File: src/rtl/ddr_seq_pkg.sv
// ddr_seq_pkg: state encoding and helpers shared by the DDR transaction sequencer
package ddr_seq_pkg;
  typedef enum logic [2:0] {IDLE, PULSE, WAIT_DONE, GAP, FINISH} state_t;
  function automatic int tmr_width(input int a, input int b, input int c);
    int m;
    m = a > b ? a : b;
    m = m > c ? m : c;
    return $clog2(m + 1);
  endfunction
  function automatic logic [31:0] sat_inc(input logic [31:0] v, input int w);
    logic [31:0] top;
    top = w >= 32 ? '1 : (32'd1 << w) - 32'd1;
    return v == top ? v : v + 32'd1;
  endfunction
endpackage

File: src/rtl/ddr_seq_sat_counter.sv
// ddr_seq_sat_counter: clearable event counter that sticks at all-ones
module ddr_seq_sat_counter
  import ddr_seq_pkg::*;
#(
  parameter int WIDTH = 16
) (
  input  logic             clk,
  input  logic             rst_n,
  input  logic             clr,
  input  logic             inc,
  output logic [WIDTH-1:0] count
);
  always_ff @(posedge clk or negedge rst_n)
    if (!rst_n) count <= '0;
    else if (clr) count <= '0;
    else if (inc) count <= WIDTH'(sat_inc(32'(count), WIDTH));
endmodule

File: src/rtl/ddr_txn_sequencer.sv
// ddr_txn_sequencer: drives repeated INIT_AXI_TXN pulses into the DDR AXI master
// and gathers pass/fail/timeout statistics for standalone soak runs.
module ddr_txn_sequencer
  import ddr_seq_pkg::*;
#(
  parameter int ITER_W            = 16,
  parameter int CNT_W             = 16,
  parameter int INIT_PULSE_CYCLES = 2,
  parameter int TIMEOUT_CYCLES    = 1000000,
  parameter int GAP_CYCLES        = 16,
  parameter int STOP_ON_FAIL      = 1
) (
  input  logic              ACLK,
  input  logic              ARESETN,
  input  logic              start,
  input  logic              abort,
  input  logic [ITER_W-1:0] num_iter,
  input  logic              txn_done_i,
  input  logic              txn_error_i,
  output logic              init_axi_txn_o,
  output logic              busy,
  output logic              seq_done,
  output logic              seq_pass,
  output logic [ITER_W-1:0] iter_cnt,
  output logic [CNT_W-1:0]  pass_cnt,
  output logic [CNT_W-1:0]  fail_cnt,
  output logic [CNT_W-1:0]  timeout_cnt,
  output logic [ITER_W-1:0] first_fail_iter
);
  localparam int TMR_W = tmr_width(TIMEOUT_CYCLES, GAP_CYCLES, INIT_PULSE_CYCLES);
  state_t state, state_n;
  logic [TMR_W-1:0] timer, timer_n;
  logic [ITER_W-1:0] num_q;
  logic done_q;
  logic in_wait, rise, tmo, it_end, it_fail, last, accept, run;
  logic [ITER_W-1:0] iter_nx;
  assign in_wait = state == WAIT_DONE;
  // a DONE level left over from an earlier run never counts, only a fresh rise
  assign rise    = in_wait & txn_done_i & ~done_q;
  assign tmo     = in_wait & ~rise & (timer == TMR_W'(TIMEOUT_CYCLES - 1));
  assign it_end  = rise | tmo;
  assign it_fail = (rise & txn_error_i) | tmo;
  assign iter_nx = iter_cnt + 1'b1;
  assign last    = (num_q != '0) && (iter_nx == num_q);
  assign accept  = (state == IDLE) && start;
  assign run     = (state == PULSE) || (state == WAIT_DONE) || (state == GAP);
  always_comb begin
    state_n = state;
    timer_n = timer + 1'b1;
    unique case (state)
      IDLE: begin
        timer_n = '0;
        state_n = start ? PULSE : IDLE;
      end
      PULSE: if (timer == TMR_W'(INIT_PULSE_CYCLES - 1)) begin
        state_n = WAIT_DONE;
        timer_n = '0;
      end
      WAIT_DONE: if (it_end) begin
        state_n = (last || (it_fail && STOP_ON_FAIL != 0)) ? FINISH :
                  (GAP_CYCLES == 0) ? PULSE : GAP;
        timer_n = '0;
      end
      GAP: if (timer == TMR_W'(GAP_CYCLES - 1)) begin
        state_n = PULSE;
        timer_n = '0;
      end
      default: begin
        state_n = IDLE;
        timer_n = '0;
      end
    endcase
    if (run && abort) state_n = FINISH;
  end
  always_ff @(posedge ACLK or negedge ARESETN)
    if (!ARESETN) begin
      state           <= IDLE;
      timer           <= '0;
      done_q          <= 1'b0;
      num_q           <= '0;
      init_axi_txn_o  <= 1'b0;
      busy            <= 1'b0;
      seq_done        <= 1'b0;
      seq_pass        <= 1'b0;
      iter_cnt        <= '0;
      first_fail_iter <= '0;
    end else begin
      state          <= state_n;
      timer          <= timer_n;
      done_q         <= txn_done_i;
      init_axi_txn_o <= state_n == PULSE;
      busy           <= state_n != IDLE;
      if (accept) begin
        num_q           <= num_iter;
        iter_cnt        <= '0;
        first_fail_iter <= '0;
        seq_done        <= 1'b0;
        seq_pass        <= 1'b0;
      end
      if (it_end) iter_cnt <= iter_nx;
      if (it_fail && first_fail_iter == '0) first_fail_iter <= iter_nx;
      if (state == FINISH) begin
        seq_done <= 1'b1;
        seq_pass <= (fail_cnt == '0) && (timeout_cnt == '0);
      end
    end
  ddr_seq_sat_counter #(.WIDTH(CNT_W)) u_pass (
    .clk(ACLK), .rst_n(ARESETN), .clr(accept), .inc(rise & ~txn_error_i), .count(pass_cnt)
  );
  ddr_seq_sat_counter #(.WIDTH(CNT_W)) u_fail (
    .clk(ACLK), .rst_n(ARESETN), .clr(accept), .inc(it_fail), .count(fail_cnt)
  );
  ddr_seq_sat_counter #(.WIDTH(CNT_W)) u_tmo (
    .clk(ACLK), .rst_n(ARESETN), .clr(accept), .inc(tmo), .count(timeout_cnt)
  );
endmodule

File: config.mk
export PLATFORM = asap7
export DESIGN_NAME = ddr_txn_sequencer
export DESIGN_NICKNAME = d
export VERILOG_FILES = /design/src/rtl/ddr_seq_pkg.sv /design/src/rtl/ddr_seq_sat_counter.sv /design/src/rtl/ddr_txn_sequencer.sv
export SDC_FILE = /design/constraint.sdc
export NUM_CORES = 1
export LEC_CHECK = 0
export BUFFER_PORTS_ARGS = -buffer_cell BUFx2_ASAP7_75t_R
export CAP_MARGIN = 20
export CELL_PAD_IN_SITES_DETAIL_PLACEMENT = 1
export CELL_PAD_IN_SITES_GLOBAL_PLACEMENT = 1
export CORE_MARGIN = 2.5
export CORE_UTILIZATION = 45
export CORNER = BC
export CTS_CLUSTER_DIAMETER = 10
export CTS_CLUSTER_SIZE = 14
export DETAILED_ROUTE_END_ITERATION = 10
export GPL_ROUTABILITY_DRIVEN = 0
export MAX_ROUTING_LAYER = M5
export PLACE_DENSITY = 0.75
export SLEW_MARGIN = 20
export SYNTH_ARGS = -nofsm -noshare
export SYNTH_HDL_FRONTEND = slang
export SYNTH_SLANG_ARGS = --single-unit
export TNS_END_PERCENT = 30
File: constraint.sdc
# times in ps, capacitances in fF
create_clock -name ACLK -period 430 [get_ports ACLK]
set_input_delay 21.5 -clock ACLK [delete_from_list [all_inputs] [get_ports ACLK]]
set_output_delay 21.5 -clock ACLK [all_outputs]
set_load 0.5 [all_outputs]
==> run metrics, run 1 <==
status=finished clean; nets=1032; M4 routed WL=232 microns; Avg Synthesized Cell Area=0.140 sq um; clock buffer depth=2; WHS=4.42 ps; worst-path fanout max=9; DRT Pass-1 Iters=6; Core ar.=223 sq um; most frequent cells in the layout=BUFx2 (168), DFFASRHQNx1 (124), TIEHIx1 (124), INVx1 (104), AO21x1 (58); via count=7840; CTS Buf Count=17; Die Span X=20.1 microns; number of routed nets with antenna violations=0; worst min-delay path class=in -> reg; setup TNS=0 ps; Initial Util=45.7%; Worst Tran Pin Value=119 ps; Arrival @ worst endpoint=385 ps; RSZ-0062 raised after global routing=no; Final Hold Viols=0; crit path kind=reg -> reg; TritonCTS clock tree=done; CTS H-tree depth=4; finished layout cell area=126 sq um; CP Capture Type=register; number of I/O pins=106; fin crit share=78.8%; M2 Routed Length=993 microns; 1st-iter DRT viols=144; Die Ht=20.1 microns; vias in the first global route=7401; Max Slew Vio Count=0; Max-Cap Viols=0; die area=402 sq um; Clock Tree Root=BUFx4; warnings from Yosys=1; pwr/cell area=11400 nW/um^2; Routed M3 length=1300 microns; leakage power=64.0 nW; row count=55; Final min period=339 ps; DP HPWL=1890 microns; Routed WL=2580 microns; Max transition margin=62.7%; Worst EP required=476 ps; Synth Register Bits=124; sequential fraction of the synthesis area=46.1%; post-DR wirelength/cell=2.27 microns; leading cell type in the layout, fill and taps excluded=BUFx2; DRC Markers=0; share of cells above drive strength 1=31.5%; pin count of the biggest net entering global routing=70; Total Power=1.44 mW; Port Buffers=105; Mapped Area=102 sq um; placed instance area=117 sq um; clock latency on the worst-skew pair=62 ps; worst vdd rail ir drop=4.01 mV; Min-Delay Path Depth=4; Distinct cells, synth=33; final setup vio count=0; worst r2r path cells=8; Setup Buffers After CTS=0; CP Launch Type=register; clock transition at the registers of the reported paths=13 ps; Placed Cells=1041; synthesis-to-finish area growth=24.0%; Vias per Instance=6.93; ANT cells=0; FILL cells=1661; Tot GR Track Use=9.97%; Multi-input gate area=48.2 sq um; Final Skew=4.42 ps; total gr overflow=0; flip-flop and latch area=47.0 sq um; first-pass GRT wire length=4050 microns; Mapped Cells=728; CTS sink cnt=124; non-filler instance count after layout=1132; Fmax=2.95 GHz
## cells in the mapped netlist, drive strengths merged
cell type | count | area, sq um
AND2 | 27 | 2.36
AND3 | 50 | 4.37
AND4 | 22 | 2.25
AND5 | 16 | 1.87
AO21 | 58 | 5.07
AO211 | 1 | 0.233
AO22 | 8 | 1.05
AO31 | 2 | 0.467
AO32 | 12 | 1.40
AOI21 | 10 | 1.17
AOI211 | 1 | 0.175
BUF | 29 | 2.13
DFFASRHQN | 124 | 47.0
INV | 104 | 4.55
NAND2 | 48 | 4.20
NAND3 | 2 | 0.321
NOR2 | 34 | 2.97
NOR3 | 7 | 1.12
OA21 | 18 | 1.84
OA211 | 8 | 0.933
OAI21 | 23 | 2.68
OR2 | 28 | 2.48
OR3 | 39 | 3.56
OR4 | 16 | 1.66
OR5 | 8 | 0.933
TIEHI | 1 | 0.0437
XNOR2 | 22 | 3.53
XOR2 | 10 | 1.60
## logic make-up after synthesis
logic type	synth area share, %
and+or+nand+nor	27.6
other	0.0429
AOI/OAI and AO/OA	14.7
DFF	46.1
xor gates and xnor gates	5.03
buffers and inverters	6.55
## path summary, 6_finish.rpt
check	start	end	slack, ps
max reg2reg	iter_cnt[0]$_DFFE_PN0P_	state[2]$_DFF_PN0_	91
max in group asynchronous	ARESETN	timer[13]$_DFF_PN0_	329
min	start	u_pass.count[15]$_DFFE_PN0P_	4
max	iter_cnt[0]$_DFFE_PN0P_	state[2]$_DFF_PN0_	91
min reg2reg	u_tmo.count[15]$_DFFE_PN0P_	u_tmo.count[15]$_DFFE_PN0P_	44
min in group asynchronous	ARESETN	u_tmo.count[6]$_DFFE_PN0P_	12
## registers in the layout, summed over array words and instances (netlist names)
name	flops
iter_cnt	16
u_fail.count	16
u_tmo.count	16
state	3
u_pass.count	16
seq_pass	1
done_q	1
timer	20
init_axi_txn_o	1
first_fail_iter	16
seq_done	1
busy	1
num_q	16
## worst max-delay path, stage by stage, from the launching register on
cell         delay (ps)
DFFASRHQNx1          64
OR5x1                57
OR4x1                55
OR3x1                33
XNOR2x2              26
AO211x2              21
AND5x1               33
OR2x2                17
AO21x1               13
## cell type report
class,count,share of cell area [%]
tap,110,2.54
timing repair buffer,169,10.0
sequential,124,37.2
clock inverter,3,0.196
multi-input combinational,470,38.2
inverter,104,3.60
clock buffer,28,4.01
tie,124,4.29
## through the flow
stage / util, % / setup slack, ps
floorplan: - / 108
global placement: 52.3 / 101
detailed placement: 52.3 / 97.2
CTS: 56.4 / 94.0
global route: 56.7 / 83.7
finish: 56.7 / 91.1
## power breakdown
part / internal (mW) / switching, mW
clock: 0.326 / 0.179
sequential: 0.367 / 0.0908
combinational: 0.245 / 0.230
total: 0.938 / 0.500
## routing by layer
layer | part of all wire (%) | up-vias | global-route usage (%)
M1 | - | 2931 | -
M2 | 39 | 4436 | 17.0
M3 | 50 | 409 | 15.9
M4 | 9.0 | 64 | 2.68
M5 | 2.0 | 0 | 1.55
M6 | 0 | 0 | -
M7 | 0 | - | -
## what timing repair did
item,CTS,global route
hold buffers,55,4
resized for setup,0,0
hold endpoints to repair,80,26
Power figures use the tool's default switching activity.
==> run 2, diff against run 1 <==
CORE_UTILIZATION = 42   (was 45)
PLACE_DENSITY = 0.74   (was 0.75)
clock period = 280 ps   (was 430 ps; I/O delays follow)
==> run 2 against run 1 <==
Sequential power is 45% higher. Non-clock buffer count up 87. Via count up 4.7%. Critical path type unchanged. Critical path depth unchanged. Cell count increased by 8.0%. Routed wire length rose by 5.9%. Sequential share of layout area is 2.0 points lower. Design area increased by 5.8%. Register-to-register slack got worse by 86 ps. Maximum frequency increased by 23%. Critical endpoint is now timer[18]$_DFF_PN0_. Clock power increased by 46%.
==> run metrics, run 2 (synthesis gave the netlist of run 1 again) <==
DRC Markers=0 (unchanged); 1st-iter DRT viols=240 (+67%); worst-path fanout max=6 (-3); Max-Cap Viols=0 (unchanged); Most flops, register=timer; total gr overflow=0 (unchanged); M2 usage=17.5% (+0.45 points); clock transition at the registers of the reported paths=11 ps (about the same); Fmax=3.63 GHz (+23%); placed instance area=123 sq um (+5.4%); post-DR wirelength/cell=2.23 microns (-1.9%); Final Hold Viols=0 (unchanged); Max Slew Vio Count=0 (unchanged); cts repair resizes=0 (unchanged); CTS sink cnt=124 (unchanged); TritonCTS clock tree=done; crit path kind=reg -> reg; CP Launch Type=register; Final WS setup=4.88 ps (-86.2 ps); ANT cells=0 (unchanged); crit path cell chain=OR5x1 > OR2x2 > OR4x2 > OR5x1 > OR3x2 > OR4x2 > XOR2x2 > AND2x2; max FFs per register=20 (unchanged); CP Capture Type=register; via count=8205 (+4.7%); finished layout cell area=134 sq um (+5.8%); Port Buffers=105 (unchanged); die area=424 sq um (+5.3%); Worst Tran Pin Value=197 ps (+78.0 ps); leading cell type in the layout, fill and taps excluded=BUFx2; Total Power=2.23 mW (+55%); setup TNS=0 ps (unchanged); grt M4 use=2.68% (-0.0073 points); Vias per Instance=6.71 (-3.1%); nets=1119 (+8.4%); clock buffer depth=2 (unchanged); worst slack, placed=6.90 ps (-90.3 ps); Die Ht=20.6 microns (+2.6%); first-pass GRT wire length=4230 microns (+4.5%); synthesis-to-finish area growth=31.2%; clock latency on the worst-skew pair=63 ps (about the same); Core ar.=234 sq um (+5.1%); number of routed nets with antenna violations=0 (unchanged); pwr/cell area=16700 nW/um^2 (+47%); RSZ-0062 raised after global routing=yes; M3 usage=15.6% (-0.30 points); CTS H-tree depth=4 (unchanged); fin crit share=98.3% (+19 points); DP HPWL=2030 microns (+7.5%); worst vdd rail ir drop=5.96 mV (+49%); status=finished clean; Final Skew=4.52 ps (+0.105 ps); leakage power=74.6 nW (+17%); Worst EP required=326 ps (-149 ps); final setup vio count=0 (unchanged); utilization after layout=57.1% (+0.38 points); share of cells above drive strength 1=36.9% (+5.4 points); Tot GR Track Use=10.0% (+0.035 points); Max transition margin=38.4% (-24 points); number of I/O pins=106 (unchanged); Final min period=275 ps (-63.8 ps); Crit path largest cell delay=43 ps (-22 ps); DRT Pass-1 Iters=4 (-2); most frequent cells in the layout=BUFx2 (182), DFFASRHQNx1 (124), TIEHIx1 (124), INVx1 (104), BUFx3 (70); global route hottest layer=M2; pin count of the biggest net entering global routing=46 (-34%); Clock Tree Root=BUFx4; worst min-delay path class=in -> reg; row count=56 (+1.8%); Initial Util=43.5% (-2.2 points); vias in the first global route=7844 (+6.0%); Slowest-stage cell, CP=DFFASRHQNx1; FILL cells=1773 (+6.7%); Arrival @ worst endpoint=322 ps (-63 ps); CTS Buf Count=17 (unchanged); Routed WL=2730 microns (+5.9%); Die Span X=20.6 microns (+2.6%)
run 2: changes by cell type in the layout (fill, tap and decap cells not counted), sizes merged:
cell	delta
INV	+7
BUF	+80
CKINVDC	+1
run 2: per-stage QoR:
stage | std cells | hold slack, ps
2_1_floorplan | 851 | -2.90
3_5_place_dp | 1112 | 19.4
3_3_place_gp | 1112 | 19.1
6_report | 1222 | 2.98
5_1_grt | 1222 | 0.711
4_1_cts | 1221 | 0.866
run 2: worst paths after layout:
check                                          endpoint  slack, ps  depth (start not counted)                         from
max in group asynchronous       iter_cnt[3]$_DFFE_PN0P_        195                          5                      ARESETN
hold reg to reg             u_tmo.count[15]$_DFFE_PN0P_         48                          1  u_tmo.count[15]$_DFFE_PN0P_
setup reg to reg                    timer[18]$_DFF_PN0_          5                          8           timer[0]$_DFF_PN0_
hold / removal             u_pass.count[15]$_DFFE_PN0P_          3                          4                        start
setup / recovery                    timer[18]$_DFF_PN0_          5                          8           timer[0]$_DFF_PN0_
min in group asynchronous          seq_done$_DFFE_PN0P_          6                          5                      ARESETN
run 2: worst max-delay path, delay by kind of cell, from the launching register on:
kind             cells  cell delay (ps)
flip-flops           1               43
AND/OR/NAND/NOR      7              192
XOR/XNOR             1               24
run 2: cell type report:
cell class / instances / area [sq um] / share of cell area (%)
clock buffer: 21 / 4.08 / 3.05
clock inverter: 11 / 1.18 / 0.883
inverter: 104 / 4.55 / 3.40
multi-input combinational: 470 / 48.2 / 36.1
sequential: 124 / 47.0 / 35.1
tap: 112 / 3.27 / 2.44
tie: 124 / 5.42 / 4.05
timing repair buffer: 256 / 20.0 / 15.0
run 2: per-layer routing:
metal  part of all wire, %  vias up  routed length, microns
M1                       -     3106                       -
M3                      49      393                    1340
M2                      40     4630                    1090
M4                     8.9       76                     242
M7                       0        -                       0
M5                     2.0        0                      55
M6                       0        0                       0
run 2: what timing repair did:
item / in CTS / in global routing
setup buffers: 0 / 1
hold buffers: 77 / 0
endpoints found under the setup margin: 0 / 2
endpoints found under the hold margin: 70 / 0
run 2: where the power goes:
part | switching, mW | leakage [nW] | internal, mW
sequential | 0.101 | 12.7 | 0.563
clock | 0.310 | 4.59 | 0.429
combinational | 0.407 | 57.3 | 0.422
==> run 3, diff against run 2 <==
PLACE_DENSITY = unset   (was 0.74)
PLACE_DENSITY_LB_ADDON = 0.05   (was unset)
==> run 3 against run 2 <==
Combinational power is 1% lower. Count of clock-buffer cells in the layout is 1 higher. Non-clock buffer count is 10 lower. Sequential share of layout area is 0.31 points higher. First-iteration DRC count is 27% lower. Maximum frequency is 0.28% lower. Register-to-register slack hardly changed. Routed wire length is 1.2% lower. Clock skew is 0.49 ps higher. Worst setup slack worse by 0.77 ps. Critical endpoint unchanged.
==> run metrics, run 3 (synthesis gave the netlist of run 1 again) <==
number of I/O pins=106 (unchanged); leading cell type in the layout, fill and taps excluded=BUFx2; Port Buffers=105 (unchanged); Most flops, register=timer; share of cells above drive strength 1=36.3% (-0.63 points); clock latency on the worst-skew pair=64 ps (about the same); row count=56 (unchanged); worst vdd rail ir drop=5.29 mV (-11%); crit path kind=reg -> reg; Final min period=276 ps (+0.771 ps); CTS H-tree depth=4 (unchanged); final setup vio count=0 (unchanged); Arrival @ worst endpoint=323 ps (+2 ps); CTS sink cnt=124 (unchanged); Total Power=2.21 mW (-1.1%); Routed WL=2690 microns (-1.2%); leakage power=73.3 nW (-1.7%); setup TNS=0 ps (unchanged); 1st-iter DRT viols=176 (-27%); worst-path fanout max=6 (unchanged); Final Skew=5.01 ps (+0.489 ps); TritonCTS clock tree=done; most frequent cells in the layout=BUFx2 (181), DFFASRHQNx1 (124), TIEHIx1 (124), INVx1 (104), BUFx3 (61); status=finished clean; via count=8171 (-0.41%); Clock Tree Root=BUFx4; CTS Buf Count=17 (unchanged); Max Slew Vio Count=0 (unchanged); worst min-delay path class=in -> reg; DRT Pass-1 Iters=4 (unchanged); DP HPWL=2040 microns (+0.47%); CP Launch Type=register; pin count of the biggest net entering global routing=55 (+20%); WHS=3.46 ps (+0.483 ps); Max-Cap Viols=0 (unchanged); Die Ht=20.6 microns (unchanged); placed instance area=122 sq um (-0.64%); number of routed nets with antenna violations=0 (unchanged); Die Span X=20.6 microns (unchanged); Vias per Instance=6.75 (+0.49%); die area=424 sq um (unchanged); clock buffer depth=2 (unchanged); RSZ-0062 raised after global routing=yes; Worst Tran Pin Value=176 ps (-21.4 ps); total gr overflow=0 (unchanged); max FFs per register=20 (unchanged); nets=1109 (-0.89%); CP Capture Type=register; first-pass GRT wire length=4240 microns (+0.19%); vias in the first global route=7839 (-0.064%); finished layout cell area=133 sq um (-0.88%); non-filler instance count after layout=1211 (-0.90%); DRC Markers=0 (unchanged); Initial Util=43.5% (unchanged); Final Hold Viols=0 (unchanged); Fmax=3.62 GHz (-0.28%); Placed Cells=1103 (-0.81%); Max transition margin=45.0% (+6.7 points); pwr/cell area=16600 nW/um^2 (-0.24%); ANT cells=0 (unchanged); synthesis-to-finish area growth=30.1%; clock transition at the registers of the reported paths=13 ps (about the same); Tot GR Track Use=9.92% (-0.085 points); post-DR wirelength/cell=2.22 microns (-0.31%); fin crit share=98.5% (+0.28 points); Core ar.=234 sq um (unchanged); Worst EP required=327 ps (about the same)
-- run 3: cell types whose count changed in the layout (fill, tap and decap cells not counted) --
cell / delta
BUFx3: -9
BUFx8: +2
INVx5: -2
BUFx12: -1
BUFx2: -1
CKINVDCx5p33: -1
INVx4: +1
-- run 3: per-stage QoR --
step / setup WS [ps] / utilization (%)
global placement: 8.83 / 52.1
detailed placement: 7.11 / 52.1
finish: 4.11 / 56.6
floorplan: -28.0 / -
global route: -1.88 / 56.6
CTS: 3.60 / 56.6
-- run 3: critical path, cell delays in order (launching register included) --
cell	delay, ps
DFFASRHQNx1	43
OR5x1	36
OR2x2	19
OR4x2	30
OR5x1	29
OR3x2	31
OR4x2	32
XOR2x2	25
AND2x2	14
-- run 3: layout make-up --
cell class	instances	area [sq um]
fillers	1748	102
multi-input cells	470	48.2
flip-flops and latches	124	47.0
repair buffers	246	19.2
tie cells	124	5.42
inverters	104	4.55
clock buffers	22	4.20
well taps	112	3.27
clock inverters	9	0.744
-- run 3: what timing repair did --
item / 4_1_cts / 5_1_grt
gates resized for setup: 0 / 0
hold endpoints to repair: 68 / 0
endpoints found under the setup margin: 0 / 2
hold buffers: 76 / 0
setup buffers: 0 / 1
-- run 3: metal layers --
| metal | wire, microns | up-vias | GRT usage (%) |
|---|---|---|---|
| M4 | 246 | 63 | 2.89 |
| M2 | 1060 | 4634 | 17.0 |
| M3 | 1340 | 389 | 15.6 |
| M7 | 0 | - | - |
| M6 | 0 | 0 | - |
| M1 | - | 3085 | - |
| M5 | 45 | 0 | 1.53 |
-- run 3: final timing paths --
kind	start	to	slack, ps	cells after the start
max in group asynchronous	ARESETN	num_q[10]$_DFFE_PN0P_	209	5
min in group asynchronous	ARESETN	u_pass.count[6]$_DFFE_PN0P_	4	5
hold / removal	txn_done_i	done_q$_DFF_PN0_	3	5
setup / recovery	timer[1]$_DFF_PN0_	timer[18]$_DFF_PN0_	4	8
hold reg to reg	u_tmo.count[15]$_DFFE_PN0P_	u_tmo.count[15]$_DFFE_PN0P_	47	1
setup reg to reg	timer[1]$_DFF_PN0_	timer[18]$_DFF_PN0_	4	8
-- run 3: where the power goes --
group | leakage [nW] | switching, mW | total (mW) | internal, mW
clock | 4.47 | 0.294 | 0.725 | 0.431
sequential | 12.7 | 0.0992 | 0.662 | 0.563
combinational | 56.2 | 0.400 | 0.820 | 0.419
